`src/rtl/uart_tx_arbiter.sv`:
```
// uart_tx_arbiter: round-robin arbiter draining two per-hart byte FIFOs into one UART emitter
module uart_tx_arbiter #(
    parameter int DEPTH        = 4,
    parameter int LINE_LOCK    = 1,
    parameter int LOCK_TIMEOUT = 255
) (
    input  logic       clk,
    input  logic       reset,
    input  logic       a_wr,
    input  logic [7:0] a_data,
    output logic       a_full,
    input  logic       b_wr,
    input  logic [7:0] b_data,
    output logic       b_full,
    output logic       uart_valid,
    output logic [7:0] uart_data,
    input  logic       uart_ready,
    output logic       grant
);
    localparam int AW = $clog2(DEPTH);
    localparam logic [AW:0] FULL = (AW+1)'(DEPTH);

    typedef enum logic [1:0] {IDLE, SEND, HOLD} state_t;

    state_t        state;
    logic          last;
    logic [15:0]   cnt;
    logic [7:0]    a_mem [DEPTH];
    logic [7:0]    b_mem [DEPTH];
    logic [AW-1:0] a_rd, a_wp, b_rd, b_wp;
    logic [AW:0]   a_cnt, b_cnt;
    logic          a_ne, b_ne, sel_b, own_ne, rel, pop_own;
    logic          a_pop, b_pop, a_push, b_push;
    logic [7:0]    own_head, sel_head;

    assign a_full = a_cnt == FULL;
    assign b_full = b_cnt == FULL;

    // Owner selection and pop/push decisions shared by the FIFOs and the FSM
    always_comb begin
        a_ne     = |a_cnt;
        b_ne     = |b_cnt;
        sel_b    = b_ne && (!a_ne || !last);
        own_ne   = grant ? b_ne : a_ne;
        own_head = grant ? b_mem[b_rd] : a_mem[a_rd];
        sel_head = sel_b ? b_mem[b_rd] : a_mem[a_rd];
        rel      = LINE_LOCK == 0 || uart_data == 8'h0A;
        pop_own  = own_ne && ((state == SEND && uart_ready && !rel) || state == HOLD);
        a_pop    = (state == IDLE && a_ne && !sel_b) || (pop_own && !grant);
        b_pop    = (state == IDLE && sel_b) || (pop_own && grant);
        a_push   = a_wr && !a_full;
        b_push   = b_wr && !b_full;
    end

    // FIFO storage; pointers alone define occupancy so the array needs no reset
    always_ff @(posedge clk) begin
        if (a_push) a_mem[a_wp] <= a_data;
        if (b_push) b_mem[b_wp] <= b_data;
    end

    // FIFO pointers and counts; full is judged before any same-edge pop
    always_ff @(posedge clk or posedge reset) begin
        if (reset) begin
            a_rd  <= '0;
            a_wp  <= '0;
            a_cnt <= '0;
            b_rd  <= '0;
            b_wp  <= '0;
            b_cnt <= '0;
        end else begin
            a_rd  <= a_rd + AW'(a_pop);
            a_wp  <= a_wp + AW'(a_push);
            a_cnt <= a_cnt + (AW+1)'(a_push) - (AW+1)'(a_pop);
            b_rd  <= b_rd + AW'(b_pop);
            b_wp  <= b_wp + AW'(b_push);
            b_cnt <= b_cnt + (AW+1)'(b_push) - (AW+1)'(b_pop);
        end
    end

    // Arbitration FSM with registered emitter outputs and line-lock timeout
    always_ff @(posedge clk or posedge reset) begin
        if (reset) begin
            state      <= IDLE;
            last       <= 1'b1;
            cnt        <= '0;
            grant      <= 1'b0;
            uart_valid <= 1'b0;
            uart_data  <= 8'h00;
        end else begin
            case (state)
                IDLE: if (a_ne || b_ne) begin
                    grant      <= sel_b;
                    uart_data  <= sel_head;
                    uart_valid <= 1'b1;
                    state      <= SEND;
                end
                SEND: if (uart_ready) begin
                    if (rel) begin
                        last       <= grant;
                        uart_valid <= 1'b0;
                        state      <= IDLE;
                    end else if (own_ne) begin
                        uart_data <= own_head;
                    end else begin
                        uart_valid <= 1'b0;
                        cnt        <= '0;
                        state      <= HOLD;
                    end
                end
                HOLD: if (own_ne) begin
                    uart_data  <= own_head;
                    uart_valid <= 1'b1;
                    cnt        <= '0;
                    state      <= SEND;
                end else begin
                    cnt <= (cnt == 16'(LOCK_TIMEOUT)) ? cnt : cnt + 16'd1;
                    if (cnt == 16'(LOCK_TIMEOUT - 1)) begin
                        last  <= grant;
                        state <= IDLE;
                    end
                end
                default: state <= IDLE;
            endcase
        end
    end
endmodule

```
`config.mk`:
```
export PLATFORM = asap7
export DESIGN_NAME = uart_tx_arbiter
export DESIGN_NICKNAME = d
export VERILOG_FILES = /design/src/rtl/uart_tx_arbiter.sv
export SDC_FILE = /design/constraint.sdc
export NUM_CORES = 1
export LEC_CHECK = 0
export BUFFER_PORTS_ARGS = -buffer_cell BUFx4_ASAP7_75t_R
export CORE_ASPECT_RATIO = 2
export CORE_MARGIN = 1
export CORE_UTILIZATION = 50
export CORNER = BC
export DETAILED_ROUTE_END_ITERATION = 6
export PLACE_DENSITY_LB_ADDON = 0.25
export SLEW_MARGIN = 20
export SYNTH_ARGS = -nofsm -noshare
export SYNTH_HDL_FRONTEND = slang
export SYNTH_SLANG_ARGS = --single-unit
```
`constraint.sdc`:
```
# times in ps, capacitances in fF
create_clock -name clk -period 310 [get_ports clk]
set_clock_uncertainty 20 [all_clocks]
set_input_delay 31 -clock clk [delete_from_list [all_inputs] [get_ports clk]]
set_output_delay 31 -clock clk [all_outputs]
set_load 2 [all_outputs]
```
==> impl_results.md <==
- Commonest non-fill, non-tap cell in the layout: AO21x1
- DRC violations left: 0
- Worst r2r dst: a_cnt[2]
- Total chip power: 3.02 mW
- Setup repair after global routing missed its margin: no
- Status: finished clean
- Synthesized area divided by synthesized cell count: 0.134 um2
- Share of power burned in the clock network: 9.8%
- Critical Path End Type: flop
- Combinational fraction of design power: 50.9%
- X dimension of the die: 10.9 um
- Number of library cell types mapped by synthesis: 37
- Depth of the CTS H-tree: 3
- # clock sinks: 107
- Vertical die dimension: 19.8 um
- Total placed instance area: 86.9 um2
- Highest-count cells in the layout ignoring fill and taps: AO21x1 (74), DFFHQNx1 (64), INVx1 (62), NOR2x1 (62), NAND2x1 (53)
- Post-cts hold buffer count: 44
- Antenna fix cells: 0
- Global router's overall resource usage: 8.57%
- Nets@finish: 724
- Critical path startpoint category: flop
- Area enclosed by the die boundary: 216 um2
- Vias in the first global route: 5139
- Worst reg2reg startpoint: b_cnt[0]
- Initial Util: 51.1%
- Final max-slew violation count: 0
- Count of yosys warnings during synthesis: 1
- Internal reg-to-reg setup slack: 16 ps
- Worst setup slack after layout: 16.1 ps
- Clock edge transition at the registers on the reported setup and hold paths: 23 ps
- Worst R2R Path Depth: 9
- Final setup fails: 0
- Area growth from synthesis to layout: 15.8%
- Peak supply drop: 6.40 mV
- Data arrival at the endpoint of the critical path: 311 ps
- Total Wirelength: 1.47 mm
- Cell internal pwr: 1.86 mW
- CTS tree: done
- Pwr Density: 32800 nW/um2
- First-pass GRT wire length: 2.40 mm
- Initial DRC count: 81
- Switching part of the total: 38.2%
- Fraction of the yosys area taken by sequential cells: 44.0%
- Mapped cell area: 79.4 um2
- Final non-filler cell area: 92.0 um2
- Number of filler cells placed in the layout: 853
- Area share of the largest cell type after synthesis: 23.5%
- GRT Residual Overflow: 0
- Number of buffers added on ports: 32
- Cts bufs inserted: 9
- Number of maximum-capacitance violations: 0
- Largest cells by area after synthesis: DFFHQNx1 (23%), DFFASRHQNx1 (21%), AO21x1 (8.1%), NOR2x1 (6.8%), NAND2x1 (5.8%)
- Antenna viol nets, final: 0
- Cell type contributing the most total cell area after synthesis: DFFHQNx1
- Ratio of final minimum period to clock period: 94.8%
- Maximum root-to-sink buffer count: 2
- DPL Wire Length: 1.08 mm
- Final hold violation count: 0
- Power dissipated by switching net loads: 1.15 mW
- Setup slack after placement: 21.1 ps
- Yosys reg bits: 107
- Flip-flop and latch area: 35.0 um2
- Shortest clock period the worst path allows after layout: 294 ps
- Worst skew pair latency: 50 ps
- Sequential share of power: 39.2%
- Proportion of synthesized flip-flops having asynchronous set or reset: 40.2%
- Maximum number of pins on one net before global-route repair: 44
- Class of the worst hold path: in2async
- First element of the critical path: b_cnt[0]
- Final weighted congestion in routability-driven placement: 0.573
- Required time of the worst setup path: 327 ps
- Post-Route Utilization: 59.2%
- Detailed-route vias per instance: 6.39
- Proportion of layout cells with a drive suffix above 1: 27.8%
- Peak fanout along the critical path: 5
- Main synth FF type: DFFHQNx1
- Slew at the pin with the worst max-slew slack: 112 ps
- Clock tree root buffer cell: BUFx4
- Setup Total Neg Slack: 0 ps
- Leakage power figure: 49.6 nW
- Max_slew headroom: 65.2%
- Critical setup path kind: reg2reg
- First-pass iteration count of the detailed router: 4
- CTS resizes: 0
- Max frequency: 3400 MHz
- Gate Count Post-Synth: 591
- Number of setup buffers added after CTS: 0
- Std-Cell Rows: 65
- Count of vias placed by the detailed router: 5345
- Area inside the core boundary: 155 um2
- Number of top-level pins: 33
- Area of the multi-input gates: 39.1 um2
- WL per Instance: 1.76 um
[state kept, by name, summed over array words and instances (netlist names)]
signal      flops
a_wp            2
b_cnt           3
uart_valid      1
grant           1
a_cnt           3
a_rd            2
b_mem          32
uart_data       8
state           2
a_mem          32
b_wp            2
last            1
cnt            16
b_rd            2
[synthesized netlist by cell type, types with 3 or more instances]
library cell  number
OA211x2           38
OR2x2              6
AND3x1            14
AOI21x1           28
NOR2x1            62
OR3x1             26
AO21x1            74
XOR2x2             3
OAI21x1            9
AND4x1            14
OR4x1              6
DFFASRHQNx1       43
DFFHQNx1          64
INVx1             62
OA21x2            17
NAND2x1           53
AND2x2             7
BUFx2             29
XNOR2x2           13
[through the flow]
step,hold slack (ps),instances
after floorplan,14.6,633
after global routing,3.15,836
final,5.01,836
after CTS,0.149,835
after global placement,18.7,775
after detailed placement,18.9,775
[per-layer routing]
layer / vias to the layer above / wire length, um / GRT usage [%] / share of wire (%)
M7: - / 0 / 0 / 0
M6: 0 / 0 / 0 / 0
M5: 0 / 44 / 2.60 / 3.0
M4: 35 / 66 / 1.43 / 4.5
M3: 196 / 863 / 21.0 / 59
M2: 2947 / 497 / 15.9 / 34
M1: 2167 / - / - / -
[critical path, stage by stage, from the launching register on]
cell         delay, ps
DFFASRHQNx1         58
NAND2x1             22
OA22x2              25
AO21x1              20
AO21x1              26
XNOR2x2             28
AND2x2              15
FAx1                17
XNOR2x2             28
XNOR2x2             20
[layout make-up]
type,count,area share [%]
clock buffer,13,1.70
clock inverter,3,0.238
inverter,62,2.95
multi-input combinational,388,42.5
sequential,107,38.0
tap,130,4.12
tie,43,2.05
timing repair buffer,90,8.42
[worst max-delay path by stage]
stage | to | depth (start not counted)
after CTS | a_cnt[2] | 9
final | a_cnt[2] | 9
after detailed placement | a_cnt[2] | 9
after global placement | a_cnt[2] | 9
after global routing | a_cnt[2] | 9
after floorplan | a_cnt[2] | 9
[power groups by stage]
stage	sequential (mW)	clock, mW	combinational [mW]
floorplan	1.17	0	1.35
global placement	1.20	0	1.51
finish	1.18	0.297	1.54
detailed placement	1.21	0	1.52
global route	1.20	0.313	1.61
CTS	1.18	0.301	1.54
[logic make-up (layout without fill, tap and decap cells)]
logic type                 after synthesis  after routing  synth area share [%]
other                                    1             43                0.0551
buffers and inverters                   95            168                  6.70
and+or+nand+nor                        196            196                  22.5
DFF                                    107            107                  44.0
AOI/OAI and AO/OA                      174            174                  23.0
adders and majority gates                2              2                 0.514
xor gates and xnor gates                16             16                  3.23
(Power assumes the default switching activity.)
